### src/rtl/timer_mc_pkg.sv
// Shared definitions for the multi-channel timer: register offsets, CTRL
// field positions, the CTRL payload struct and its write-decode helper.
// Optional feature macro: TIMER_MC_PRESCALE_EN (enables the CTRL[15:8] PSC field).
package timer_mc_pkg;

    localparam int unsigned BUS_W    = 32;
    localparam int unsigned ADDR_W   = 30;
    localparam int unsigned CH_IDX_W = 3;   // enough index bits for the largest build (8 channels)
    localparam int unsigned PSC_W    = 8;
    localparam int unsigned CTRL_W   = 16;

    localparam logic [1:0] REG_CTRL   = 2'd0;
    localparam logic [1:0] REG_STAT   = 2'd1;
    localparam logic [1:0] REG_EXPIRE = 2'd2;
    localparam logic [1:0] REG_COUNT  = 2'd3;

    localparam int unsigned CTRL_START_BIT    = 0;
    localparam int unsigned CTRL_PERIODIC_BIT = 1;
    localparam int unsigned CTRL_IE_BIT       = 2;
    localparam int unsigned CTRL_PSC_LSB      = 8;
    localparam int unsigned CTRL_PSC_MSB      = 15;

`ifdef TIMER_MC_PRESCALE_EN
    localparam logic [CTRL_W-1:0] CTRL_WR_MASK = 16'hFF07;
`else
    localparam logic [CTRL_W-1:0] CTRL_WR_MASK = 16'h0007;
`endif

    // CTRL register image; bit layout matches the software-visible word.
    typedef struct packed {
        logic [PSC_W-1:0] psc;
        logic [4:0]       rsvd;
        logic             ie;
        logic             periodic;
        logic             start;
    } ctrl_t;

    // Writable bits only; reserved (and PSC when prescaling is absent) stay zero.
    function automatic ctrl_t ctrl_from_word(input logic [CTRL_W-1:0] w);
        return ctrl_t'(w & CTRL_WR_MASK);
    endfunction

endpackage

### src/rtl/timer_mc_ch.sv
// One timer channel: CTRL, STAT.flag, EXPIRE, COUNT and optional prescaler.
// Ports: clk, reset (sync, active high); wr_en/reg_sel/wr_data bus write for
// this channel; rd_word_c combinational read of reg_sel; flag, ie for irq.
// Optional feature macro: TIMER_MC_PRESCALE_EN.
module timer_mc_ch
    import timer_mc_pkg::*;
#(
    parameter int unsigned COUNT_W = 32
) (
    input  logic             clk,
    input  logic             reset,
    input  logic             wr_en,
    input  logic [1:0]       reg_sel,
    input  logic [BUS_W-1:0] wr_data,
    output logic [BUS_W-1:0] rd_word_c,
    output logic             flag,
    output logic             ie
);

    ctrl_t              ctrl;
    logic [COUNT_W-1:0] expire;
    logic [COUNT_W-1:0] count;
    logic               tick_c;
    logic               hit_c;
    logic               wr_ctrl_c;
    logic               wr_stat_c;
    logic               wr_expire_c;
    logic               wr_count_c;
    logic               unused_wr_data_c;

    assign wr_ctrl_c        = wr_en && (reg_sel == REG_CTRL);
    assign wr_stat_c        = wr_en && (reg_sel == REG_STAT);
    assign wr_expire_c      = wr_en && (reg_sel == REG_EXPIRE);
    assign wr_count_c       = wr_en && (reg_sel == REG_COUNT);
    assign unused_wr_data_c = ^wr_data;

`ifdef TIMER_MC_PRESCALE_EN
    logic [PSC_W-1:0] psc_cnt;

    // Count only when the private prescaler reaches PSC; it idles at 0 while stopped.
    assign tick_c = ctrl.start && (psc_cnt == ctrl.psc);

    always_ff @(posedge clk) begin
        if (reset || !ctrl.start || tick_c) psc_cnt <= '0;
        else                                psc_cnt <= psc_cnt + PSC_W'(1);
    end
`else
    assign tick_c = ctrl.start;
`endif

    assign hit_c = tick_c && (count == expire);

    // Hardware update first; later bus-write assignments override it.
    always_ff @(posedge clk) begin
        if (reset) begin
            ctrl   <= '0;
            expire <= '0;
            count  <= '0;
            flag   <= 1'b0;
        end else begin
            if (hit_c) begin
                count <= '0;
                if (!ctrl.periodic) ctrl.start <= 1'b0;
            end else if (tick_c) begin
                count <= count + COUNT_W'(1);
            end
            if (wr_ctrl_c)   ctrl   <= ctrl_from_word(wr_data[CTRL_W-1:0]);
            if (wr_expire_c) expire <= wr_data[COUNT_W-1:0];
            if (wr_count_c)  count  <= wr_data[COUNT_W-1:0];
            // A hardware set beats a same-cycle software clear.
            if (hit_c)          flag <= 1'b1;
            else if (wr_stat_c) flag <= 1'b0;
        end
    end

    assign ie = ctrl.ie;

    // Register read, zero-extended.
    always_comb begin
        rd_word_c = '0;
        case (reg_sel)
            REG_CTRL:   rd_word_c = BUS_W'(ctrl);
            REG_STAT:   rd_word_c = BUS_W'(flag);
            REG_EXPIRE: rd_word_c = BUS_W'(expire);
            default:    rd_word_c = BUS_W'(count);
        endcase
    end

endmodule

### src/rtl/timer_mc.sv
// Multi-channel timer bus slave: bus decode, read mux, rdy_ and irq registers.
// Ports: clk, reset (sync, active high); cs_, as_ (active low), rw (1=read),
// addr (word address), wr_data; rd_data, rdy_ (active low), irq.
// Channel index is addr[4:2]; indices >= NUM_CH read 0 and ignore writes.
// Optional feature macro: TIMER_MC_PRESCALE_EN.
module timer_mc
    import timer_mc_pkg::*;
#(
    parameter int unsigned NUM_CH  = 4,
    parameter int unsigned COUNT_W = 32
) (
    input  logic              clk,
    input  logic              reset,
    input  logic              cs_,
    input  logic              as_,
    input  logic              rw,
    input  logic [ADDR_W-1:0] addr,
    input  logic [BUS_W-1:0]  wr_data,
    output logic [BUS_W-1:0]  rd_data,
    output logic              rdy_,
    output logic              irq
);

    logic                access_c;
    logic                wr_acc_c;
    logic [CH_IDX_W-1:0] ch_idx_c;
    logic [1:0]          reg_sel_c;
    logic [NUM_CH-1:0]   wr_en_c;
    logic [NUM_CH-1:0]   flag_v;
    logic [NUM_CH-1:0]   ie_v;
    logic [BUS_W-1:0]    rd_word_c [NUM_CH];
    logic [BUS_W-1:0]    rd_mux_c;
    logic                unused_addr_c;

    assign access_c      = !cs_ && !as_;
    assign wr_acc_c      = access_c && !rw;
    assign ch_idx_c      = addr[2 +: CH_IDX_W];
    assign reg_sel_c     = addr[1:0];
    assign unused_addr_c = ^addr[ADDR_W-1:CH_IDX_W+2];

    for (genvar i = 0; i < NUM_CH; i++) begin : g_ch
        assign wr_en_c[i] = wr_acc_c && (ch_idx_c == CH_IDX_W'(i));

        timer_mc_ch #(.COUNT_W(COUNT_W)) u_ch (
            .clk       (clk),
            .reset     (reset),
            .wr_en     (wr_en_c[i]),
            .reg_sel   (reg_sel_c),
            .wr_data   (wr_data),
            .rd_word_c (rd_word_c[i]),
            .flag      (flag_v[i]),
            .ie        (ie_v[i])
        );
    end

    // Read mux; an unmatched (out-of-range) index leaves the default 0.
    always_comb begin
        rd_mux_c = '0;
        for (int unsigned i = 0; i < NUM_CH; i++) begin
            if (ch_idx_c == CH_IDX_W'(i)) rd_mux_c = rd_word_c[i];
        end
    end

    // Bus response one cycle after the sampled access; irq OR-reduce.
    always_ff @(posedge clk) begin
        if (reset) begin
            rd_data <= '0;
            rdy_    <= 1'b1;
            irq     <= 1'b0;
        end else begin
            rdy_    <= !access_c;
            rd_data <= (access_c && rw) ? rd_mux_c : '0;
            irq     <= |(flag_v & ie_v);
        end
    end

endmodule

### config.mk
export PLATFORM = asap7
export DESIGN_NAME = timer_mc
export DESIGN_NICKNAME = d
export VERILOG_FILES = /design/src/rtl/timer_mc_pkg.sv /design/src/rtl/timer_mc_ch.sv /design/src/rtl/timer_mc.sv
export SDC_FILE = /design/constraint.sdc
export NUM_CORES = 1
export LEC_CHECK = 0
export ABC_AREA = 1
export BUFFER_PORTS_ARGS = -buffer_cell BUFx2_ASAP7_75t_R
export CAP_MARGIN = 25
export CORE_MARGIN = 1.2
export CORE_UTILIZATION = 57
export CORNER = BC
export CTS_CLUSTER_SIZE = 40
export DETAILED_ROUTE_END_ITERATION = 7
export GPL_TIMING_DRIVEN = 1
export PLACE_DENSITY = 0.8
export SYNTH_ARGS = -nofsm -noshare
export SYNTH_HDL_FRONTEND = slang
export SYNTH_SLANG_ARGS = --single-unit
export TNS_END_PERCENT = 10
### constraint.sdc
# times in ps, capacitances in fF
create_clock -name clk -period 210 [get_ports clk]
set_input_delay 31.5 -clock clk [delete_from_list [all_inputs] [get_ports clk]]
set_output_delay 31.5 -clock clk [all_outputs]
set_load 0.5 [all_outputs]
## Yosys cells after proc, flatten, opt, wreduce, memory -nomap -nowiden

Index checks and enable logic that the tools add are counted.

- Register bits after elaboration: 306
- Input port bits: 67
- Output and inout bits: 34
- Logic and storage cells: 138

- $add $sub $neg: 4
- Eq/ne operators: 14
- Multiplexer cells: 40
- Bitwise operators: 2
- Reductions and logical operators: 51

Operator list:

| operator | number |
|---|---|
| $mux W32 | 16 |
| $pmux W32 S3 | 4 |
| $add A32 B1 Y32 const B | 4 |
| $eq A32 B32 Y1 | 4 |
| $logic_and A1 B1 Y1 | 27 |
| $mux W1 | 20 |
| $reduce_bool A2 Y1 | 8 |
| $reduce_bool A3 Y1 | 4 |
| $ne A2 B2 Y1 const B | 4 |
| $reduce_and A2 Y1 | 4 |
| $eq A3 B2 Y1 const B | 2 |
| $and A4 B4 Y4 | 1 |
| $eq A2 B2 Y1 const B | 2 |
| $logic_not A1 Y1 | 4 |
| $reduce_or A4 Y1 | 1 |
| $eq A3 B1 Y1 const B | 1 |
| $logic_not A3 Y1 | 1 |
| $eq A2 B1 Y1 const B | 1 |
| $logic_not A2 Y1 | 1 |
| $reduce_or A2 Y1 | 1 |
| $not A1 Y1 | 1 |

## Logic depth before layout (Yosys ltp)

Gate-level depths: netlist of run 1.

- Depth after elaboration: 7
- Mapped depth: 12
- Depth with buffers taken out: 11

## Cells and area by module

Synthesis of run 1 repeated with hierarchy kept, for this count alone.

- Cells, all modules: 2716
- Area, all modules: 324.259 um^2

By module, submodules not included:

| module | times used | cells an instance | area an instance (um^2) | seq. area each (um^2) |
|---|---|---|---|---|
| timer_mc_ch | 4 | 564 | 69.707 | 19.829 |
| timer_mc | 1 | 460 | 45.431 | 9.914 |

## Least setup slack after synthesis of run 1

OpenSTA, ideal clock, no wires.

- Path type: register -> register
- Start point: register g_ch[3].u_ch.count[1]
- End point: register g_ch[3].u_ch.count[16]
- Library setup time: 13.9 ps
- Data arrival time: 213.5 ps
- Data required time: 196.1 ps
- Setup slack: -17.3 ps
- Stages on the path, launching flop included: 11
- Buffers on the path: 1
- Period minus slack after synthesis: 227.3 ps
- Path through: DFFHQNx1 -> XOR2x2 -> NOR2x1 -> NAND2x1 -> NOR2x1 -> NAND2x2 -> NOR2x2 -> AOI21x1 -> BUFx6f -> OAI21x1 -> AOI21x1

- Cells in the longest elaborated chain, start to end: 4
- Elaborated cells on any way between the ends: 7
- Classes of those cells: add/sub (1); eq/ne (1); mux (3); reduce/logical (2)

RTL lines:

| item | line | RTL |
|---|---|---|
| from (decl) | timer_mc_ch.sv:22 | `logic [COUNT_W-1:0] count;` |
| from (signal assigned) | timer_mc_ch.sv:65 | `count <= count + COUNT_W'(1);` |
| from (signal assigned) | timer_mc_ch.sv:69 | `if (wr_count_c) count <= wr_data[COUNT_W-1:0];` |
| $add A32 B1 Y32 or $eq A32 B32 Y1 (tied branches) | timer_mc_ch.sv:65, timer_mc_ch.sv:51 |  |
| $mux W32 or $logic_and A1 B1 Y1 (tied branches) | timer_mc_ch.sv:64, timer_mc_ch.sv:51 |  |
| $mux W32 | timer_mc_ch.sv:61 | `if (hit_c) begin` |
| $mux W32 | timer_mc_ch.sv:69 |  |

Several ways; a longest one is shown, not always the timed one. The select of a mux whose other input is x is not followed.
A chain may end at the register's enable or synchronous reset.

## Worst setup path in the final report of run 1

- Start point: register g_ch[2].u_ch.count[13]
- End point: register g_ch[2].u_ch.count[26]

- Cells in the longest elaborated chain, start to end: 4
- Elaborated cells on any way between the ends: 7
- Classes of those cells: add/sub (1); eq/ne (1); mux (3); reduce/logical (2)

RTL lines:

| item | line |
|---|---|
| from (decl) | timer_mc_ch.sv:22 |
| from (signal assigned) | timer_mc_ch.sv:65 |
| from (signal assigned) | timer_mc_ch.sv:69 |
| $add A32 B1 Y32 or $eq A32 B32 Y1 (tied branches) | timer_mc_ch.sv:65, timer_mc_ch.sv:51 |
| $mux W32 or $logic_and A1 B1 Y1 (tied branches) | timer_mc_ch.sv:64, timer_mc_ch.sv:51 |
| $mux W32 | timer_mc_ch.sv:61 |
| $mux W32 | timer_mc_ch.sv:69 |

Several ways; a longest one is shown, not always the timed one. The select of a mux whose other input is x is not followed.

==> qor.yml, run 1 <==
outcome:
  status: "finished, violations left"
  violations: "hold timing, setup timing"
synthesis:
  ys_seq_area_frac: 0.289
  synth_cell_types: 36
  synth_warnings: 1
  synthTopCellsByArea: "DFFHQNx1 (29%), NAND2x1 (12%), XOR2x2 (9.6%), AOI21x1 (7.6%), NOR2x1 (6.3%)"
  synthFlopType: "DFFHQNx1"
  synth_nets: 2461
  synth_top_cell_by_area: "DFFHQNx1"
  async_reset_ff_frac: 0
  syn_area_sq_um: 309
  netlist_instances: 2394
  synth.avg_cell_area_sq_um: 0.129
  yosysTopAreaCellShare: 0.289
  ys_seq_elements: 306
cells_and_area:
  syn_to_final_growth_pct: 18.5
  num-fill-cells: 2493
  insertedDiodeCount: 0
  num-nets-final: 2915
  drive_gt1_frac: 0.400
  stdcell_area_sq_um: 366
  utilization: 0.687
cts:
  h-tree-depth: 1
  cts_tree: "done"
  clk_pin_slew_worst_paths_ps: 25
  cts.path.max_buffers: 3
  root_buffer: "BUFx8"
  numCtsBuffers: 18
  clkLatencyLatePin_ps: 72
  clock_sinks: 306
worst_setup_path:
  critPathKind: "reg -> reg"
  timing.rr.start: "g_ch[2].u_ch.count[13]"
  required_ps: 263
  worstPathArrival_ps: 283
  cp_max_fo: 6
  cp_cell_sequence: "XOR2x2 > NOR2x1 > NAND2x1 > NOR2x1 > NAND2x1 > NOR2x2 > AOI21x1 > BUFx6f > NAND3x1 > AOI21x1"
  start_kind: "register"
  setup.worst_path.start: "g_ch[2].u_ch.count[13]"
  crit_path_end_kind: "register"
  r2r_cells: 10
  cp_slowest_cell: "DFFHQNx2"
  slowest_delay_ps: 49
floorplanning:
  die_area_sq_um: 659
  core_area_sq_um: 533
  start_util: 0.580
  num_rows: 85
  io_pins: 101
  die_height_um: 25.7
  die_w_um: 25.7
global_route:
  overflow: 0
  grt_usage: 0.145
  grt_pass1_wl_mm: 12.2
  grt_pass1_vias: 21800
  grt_max_degree: 56
min_path:
  whs_path_depth: 4
  hold_path.class: "in -> reg"
  min_from: "wr_data[27]"
timing:
  fin_crit_ps: 230
  max_freq_mhz: 4350
  finalClockSkew_ps: 9.39
  finalHoldViolations: 1
  setup_violations: 133
  rsz0062_at_grt: "true"
  setup_slack_ps: -19.7
  tightest_slew_ps: 228
  timing.final.crit_share: 1.09
  slew-limit-headroom: 0.286
  holdWs_ps: -1.25
  drv_slew: 0
drt:
  drc_errors: 0
  avgViaCountPerCell: 7.87
  drtIter0Drc: 453
  ant_nets: 0
  firstDrtPassIters: 4
  wl_per_cell_um: 2.70
  wirelength_mm: 8.18
  vias: 23900
place:
  place_ws_ps: -14.6
  dp_hpwl_mm: 6.20
  place_congestion: 0.630
  port_buffers: 75
  dpl_cell_area_sq_um: 351
power:
  p_leak_nw: 284
  max-vdd-ir-drop_mv: 6.89
  power_density_nw_per_um2: 11800
job:
  max-cap-violations: 0
cells in the final DEF (no fill, tap or decap), types with 3 or more instances in the layout:
cell,instances
XNOR2x2,7
OA211x2,137
AND3x1,33
OA21x2,16
AND4x1,10
BUFx8,3
OAI22x1,126
OAI21x1,19
AOI22x1,115
OA22x2,4
NOR2x1,216
DFFHQNx1,284
INVx3,7
NAND2x1,421
NOR2x2,18
NOR3x1,12
AOI21x1,200
BUFx2,114
NAND2x2,22
BUFx4f,5
XOR2x1,18
AND2x2,42
AO21x1,16
XOR2x2,185
BUFx3,441
AO22x1,6
BUFx16f,16
INVx1,182
INVx2,7
DFFHQNx2,22
NOR3x2,3
OR4x1,17
BUFx6f,82
NAND3x1,39
metrics by stage:
stage | TNS [ps] | hold WS, ps | cells | power, mW
2_1_floorplan | -183 | 33.2 | 2394 | 2.54
3_3_place_gp | -618 | 48.4 | 2923 | 2.64
3_5_place_dp | -756 | 49.0 | 2923 | 2.64
4_1_cts | -1008 | 0.206 | 3021 | 4.32
5_1_grt | -2002 | 1.56 | 3030 | 4.39
6_report | -1663 | -1.25 | 3030 | 4.33
path summary, 6_finish.rpt:
kind	endpoint	slack, ps
hold / removal	g_ch[3].u_ch.count[27]	-1
hold reg to reg	g_ch[3].u_ch.tick_c	48
setup reg to reg	g_ch[2].u_ch.count[26]	-20
setup / recovery	g_ch[2].u_ch.count[26]	-20
logic make-up (layout without fill, tap and decap cells):
group / after synthesis / in the layout / share of synthesized area
XOR/XNOR: 210 / 210 / 0.110
flip-flops: 306 / 306 / 0.289
AND/OR/NAND/NOR: 840 / 840 / 0.257
AO/OA/AOI/OAI: 640 / 640 / 0.263
buffers and inverters: 398 / 864 / 0.0814
timing repair:
action	CTS	global route
setup buffers	23	8
endpoints found under the setup margin	130	133
gates cloned	3	1
pin swaps	64	19
resized for setup	29	12
endpoints found under the hold margin	243	0
hold buffers	40	0
synth_stat cells, drive strengths merged (2+ instances only):
| cell type | count |
|---|---|
| XNOR2 | 7 |
| AO21 | 16 |
| XOR2 | 203 |
| OR4 | 17 |
| NOR2 | 234 |
| AOI21 | 200 |
| BUF | 206 |
| OAI21 | 19 |
| AND3 | 33 |
| NAND3 | 41 |
| NAND2 | 443 |
| NOR3 | 15 |
| AND2 | 44 |
| DFFHQN | 306 |
| OA21 | 16 |
| OAI22 | 126 |
| INV | 192 |
| OA22 | 4 |
| OA211 | 137 |
| AO22 | 6 |
| AND4 | 10 |
| OR2 | 2 |
| AOI22 | 115 |
state kept, by name, summed over array words and instances, names as in the netlist:
name / count
irq: 1
rd_data: 32
rdy_: 1
g_ch.u_ch.expire: 128
g_ch.u_ch.tick_c: 4
g_ch.u_ch.ie: 4
g_ch.u_ch.ctrl: 4
g_ch.u_ch.count: 128
g_ch.u_ch.flag: 4
report_power, final:
group	total (mW)	leakage (nW)	internal (mW)	switching (mW)
Sequential	2.21	51.5	2.20	0.00546
Clock	1.73	6.85	0.860	0.871
Combinational	0.389	226	0.125	0.264
final cells by class:
type | count | area, sq um | share of cell area
sequential | 306 | 89.6 | 0.245
clock buffer | 23 | 6.24 | 0.0170
tap | 170 | 4.96 | 0.0135
multi-input combinational | 1690 | 196 | 0.536
timing repair buffer | 640 | 59.2 | 0.162
clock inverter | 9 | 1.30 | 0.00354
inverter | 192 | 8.59 | 0.0235
worst max-delay path, delay by kind of cell (launching register included):
family | cells | cell delay, ps
AND/OR/NAND/NOR | 6 | 77
XOR/XNOR | 1 | 28
buffers and inverters | 1 | 22
AO/OA/AOI/OAI | 2 | 31
flip-flops | 1 | 49
per-layer routing:
| metal | track usage | vias up | wire length, um | part of all wire |
|---|---|---|---|---|
| M1 | - | 8842 | - | - |
| M2 | 0.319 | 13100 | 2610 | 0.32 |
| M3 | 0.315 | 1791 | 4200 | 0.51 |
| M4 | 0.0369 | 145 | 1170 | 0.14 |
| M5 | 0.0250 | 0 | 195 | 0.024 |
| M6 | 0 | 0 | 0 | 0 |
| M7 | 0 | - | 0 | 0 |
(Power assumes the default switching activity.)
==> run 2: changes to the inputs <==
--- a/config.mk
+++ b/config.mk
@@ -17,5 +17,7 @@
 export PLACE_DENSITY = 0.8
 export SYNTH_ARGS = -nofsm -noshare
 export SYNTH_HDL_FRONTEND = slang
+export SYNTH_HIERARCHICAL = 1
+export SYNTH_MINIMUM_KEEP_SIZE = 0
 export SYNTH_SLANG_ARGS = --single-unit
 export TNS_END_PERCENT = 10
==> run 2 against run 1 <==
Effect of this change:
- the flow finishes with violations (setup timing)
- power increased by 2.7%
- final area grew 4.2%
- sequential cell count unchanged
- synthesized cell count increased by 13%
- first-iteration DRC count is 2.9% higher
- clock skew is 1.6 ps higher
- critical path type unchanged
- critical endpoint is now g_ch[2].u_ch/count[18]
- largest cell class unchanged
==> qor.yml, run 2 <==
outcome:
  status: "finished, violations left"
  violations: "setup timing"
cells_and_area:
  final_common_cell: "INVx1"
  reg_top3: "g_ch.u_ch/count x128, g_ch.u_ch/expire x128, rd_data x32"
  layout_common_cells: "INVx1 (470), BUFx3 (429), NAND2x1 (394)"
  drive_gt1_frac: 0.347  # -0.0526
  num-nets-final: 3262  # +12%
  insertedDiodeCount: 0  # unchanged
  syn_to_final_growth_pct: 17.7
  num-fill-cells: 2695  # +8.1%
  utilization: 0.684  # -0.00320
synthesis:
  netlist_instances: 2716  # +13%
  synth_nets: 2783  # +13%
  synth_fa_ha_area_frac: 0  # unchanged
  synth_cell_types: 36  # unchanged
  synth_compound_area_frac: 0.220  # -0.0429
  yosys-top-cells-count: "INVx1 (472), NAND2x1 (413), NOR2x1 (333)"
  ys_seq_elements: 306  # unchanged
  synthFlopType: "DFFHQNx1"
  synth-xor-area-share: 0.101  # -0.00846
  synth_top_cell_by_area: "DFFHQNx1"
  synth_warnings: 36  # +35
  yosysTopAreaCellShare: 0.275  # -0.0137
  syn_area_sq_um: 324  # +5.0%
  synth_comb_area_leader: "simple AND/OR/NAND/NOR gates"
  async_reset_ff_frac: 0  # unchanged
  ys_seq_area_frac: 0.275  # -0.0137
  synthTopCellsByArea: "DFFHQNx1 (28%), NAND2x1 (11%), XOR2x2 (9.5%), NOR2x1 (9.0%), AOI21x1 (7.1%)"
  yosys.area_share.simple: 0.299  # +0.0420
  synth_most_common_cell: "INVx1"
  synth.avg_cell_area_sq_um: 0.119  # -7.5%
timing:
  finalClockSkew_ps: 11.0  # +1.57 ps
  max_freq_mhz: 4390  # +0.85%
  drv_slew: 0  # unchanged
  setup_violations: 110  # -17%
  timing.final.crit_share: 1.08  # -0.00922
  slew-limit-headroom: 0.630  # +0.344
  tightest_slew_ps: 118  # -110 ps
  fin_crit_ps: 228  # -1.94 ps
  rsz0062_at_grt: "true"
  setup_slack_ps: -17.8  # +1.94 ps
  finalHoldViolations: 0  # -1
cts:
  h-tree-depth: 1  # unchanged
  root_buffer: "BUFx8"
  cts.path.max_buffers: 3  # unchanged
  numCtsBuffers: 18  # unchanged
  clk_pin_slew_worst_paths_ps: 16  # -9 ps
  clkLatencyLatePin_ps: 74  # +2 ps
  cts_tree: "done"
  clock_sinks: 306  # unchanged
place:
  port_buffers: 75  # unchanged
  dp_hpwl_mm: 6.49  # +4.8%
  place_ws_ps: -40.9  # -26.3 ps
  place_congestion: 0.631  # +0.25%
global_route:
  grtUsagem2: 0.332  # +0.0128
  grt_pass1_wl_mm: 12.8  # +5.0%
  grt_pass1_vias: 23300  # +6.6%
  overflow: 0  # unchanged
  grt_max_degree: 36  # -36%
  busiest_layer: "M2"
  use_m4: 0.0355  # -0.00141
  grt_usage: 0.145  # +0.000236
  m3_usage: 0.309  # -0.00649
floorplanning:
  core_area_sq_um: 558  # +4.7%
  die_w_um: 26.3  # +2.2%
  start_util: 0.581  # +0.00139
  die_area_sq_um: 689  # +4.5%
  io_pins: 101  # unchanged
  num_rows: 87  # +2.4%
  die_height_um: 26.3  # +2.2%
drt:
  ant_nets: 0  # unchanged
  vias: 25300  # +6.2%
  wl_per_cell_um: 2.53  # -6.4%
  firstDrtPassIters: 5  # +1
  drc_errors: 0  # unchanged
  avgViaCountPerCell: 7.50  # -4.8%
  m2_length_mm: 2.84  # +8.7%
  dr_wl_m3_mm: 4.26  # +1.3%
  wl_m4_mm: 1.24  # +6.0%
  drtIter0Drc: 466  # +2.9%
  wirelength_mm: 8.54  # +4.4%
power:
  p_seq_frac: 0.497  # -0.013
  power_density_nw_per_um2: 11600  # -1.5%
  switchingPower_mw: 1.15  # +1.1%
  max-vdd-ir-drop_mv: 6.36  # -7.8%
  p_comb_frac: 0.094  # +0.004
  p_sw_frac: 0.259  # -0.00422
  p_int_mw: 3.29  # +3.3%
  clkPwrFrac: 0.409  # +0.009
  p_leak_nw: 287  # +1.0%
job:
  max-cap-violations: 0  # unchanged
worst_setup_path:
  slowest_delay_ps: 51  # +2 ps
  cp_cell_sequence: "XOR2x2 > NOR2x1 > NAND2x1 > NOR2x1 > NAND2x1 > NOR2x2 > AOI21x1 > BUFx6f > NAND3x1 > AOI21x1"
  cp_slowest_cell: "DFFHQNx2"
  crit_path_end_kind: "register"
  critPathKind: "reg -> reg"
  worstPathArrival_ps: 282  # about the same
  start_kind: "register"
  cp_max_fo: 7  # +1
  required_ps: 264  # about the same
min_path:
  hold_path.class: "in -> reg"
==> run 2: cell count changes after synthesis, moves of 9 or more <==
cell and change:
BUFx2 -55, AND2x2 -16, OAI22x1 -126, NOR3x1 +19, AND3x1 +31, AO22x1 +116, NAND2x1 -26, INVx1 +283
NAND2x2 +11, BUFx3 -9, AOI22x1 -55, AO221x1 +12, NOR2x1 +111, NOR2x2 +13
==> run 2: routing by layer <==
metal | share of wire | vias to the layer above
M2 | 0.33 | 13600
M4 | 0.15 | 163
M6 | 0 | 0
M7 | 0 | -
M3 | 0.50 | 1924
M5 | 0.024 | 0
M1 | - | 9612
==> run 2: power groups by stage <==
stage / Sequential (mW) / Combinational, mW / Clock [mW]
6_report: 2.21 / 0.419 / 1.82
5_1_grt: 2.21 / 0.431 / 1.86
4_1_cts: 2.21 / 0.409 / 1.81
3_5_place_dp: 2.29 / 0.380 / 0
3_3_place_gp: 2.29 / 0.377 / 0
2_1_floorplan: 2.29 / 0.221 / 0
==> run 2: worst paths after layout <==
| kind | start | end | slack (ps) | cells after the start |
|---|---|---|---|---|
| hold reg to reg | g_ch[3].u_ch/flag | g_ch[3].u_ch/flag | 47 | 2 |
| setup / recovery | g_ch[2].u_ch/count[0] | g_ch[2].u_ch/count[18] | -18 | 10 |
| setup reg to reg | g_ch[2].u_ch/count[0] | g_ch[2].u_ch/count[18] | -18 | 10 |
| hold / removal | wr_data[5] | g_ch[0].u_ch/count[5] | 3 | 4 |
==> run 2: repair_timing <==
action | in CTS | in global routing
resized for setup | 26 | 15
endpoints found under the hold margin | 139 | 0
gates cloned | 3 | 0
setup buffers | 11 | 5
pin swaps | 27 | 29
hold buffers | 36 | 0
endpoints found under the setup margin | 126 | 131
==> run 2: layout make-up <==
type	instances	area, sq um	share of cell area
well taps	174	5.07	0.0133
repair buffers	603	54.8	0.144
inverters	478	21.1	0.0552
flip-flops and latches	306	89.4	0.234
multi-input cells	1788	203	0.533
clock buffers	24	6.79	0.0178
clock inverters	8	0.991	0.00260
==> run 2: kinds of logic after synthesis <==
logic type	after synthesis
buffers and inverters	623
flip-flops	306
AO/OA/AOI/OAI	583
XOR/XNOR	204
AND/OR/NAND/NOR	1000
==> run 2: critical path, delay by kind of cell (launching register included) <==
| kind | cells | cell delay (ps) |
|---|---|---|
| and+or+nand+nor | 6 | 71 |
| AOI/OAI and AO/OA | 2 | 30 |
| buffers and inverters | 1 | 21 |
| DFF | 1 | 51 |
| xor gates and xnor gates | 1 | 30 |
==> run 2: per-stage QoR <==
stage               power [mW]  instance area, sq um  hold slack, ps  TNS (ps)  cells
finish                    4.45                   382            3.24      -885   3381
global route              4.50                   382            3.78     -1618   3381
CTS                       4.43                   380            1.22      -506   3376
detailed placement        2.67                   367            46.1     -2891   3294
global placement          2.66                   367            45.5     -2650   3294
floorplan                 2.51                   325            33.8     -1455   2716
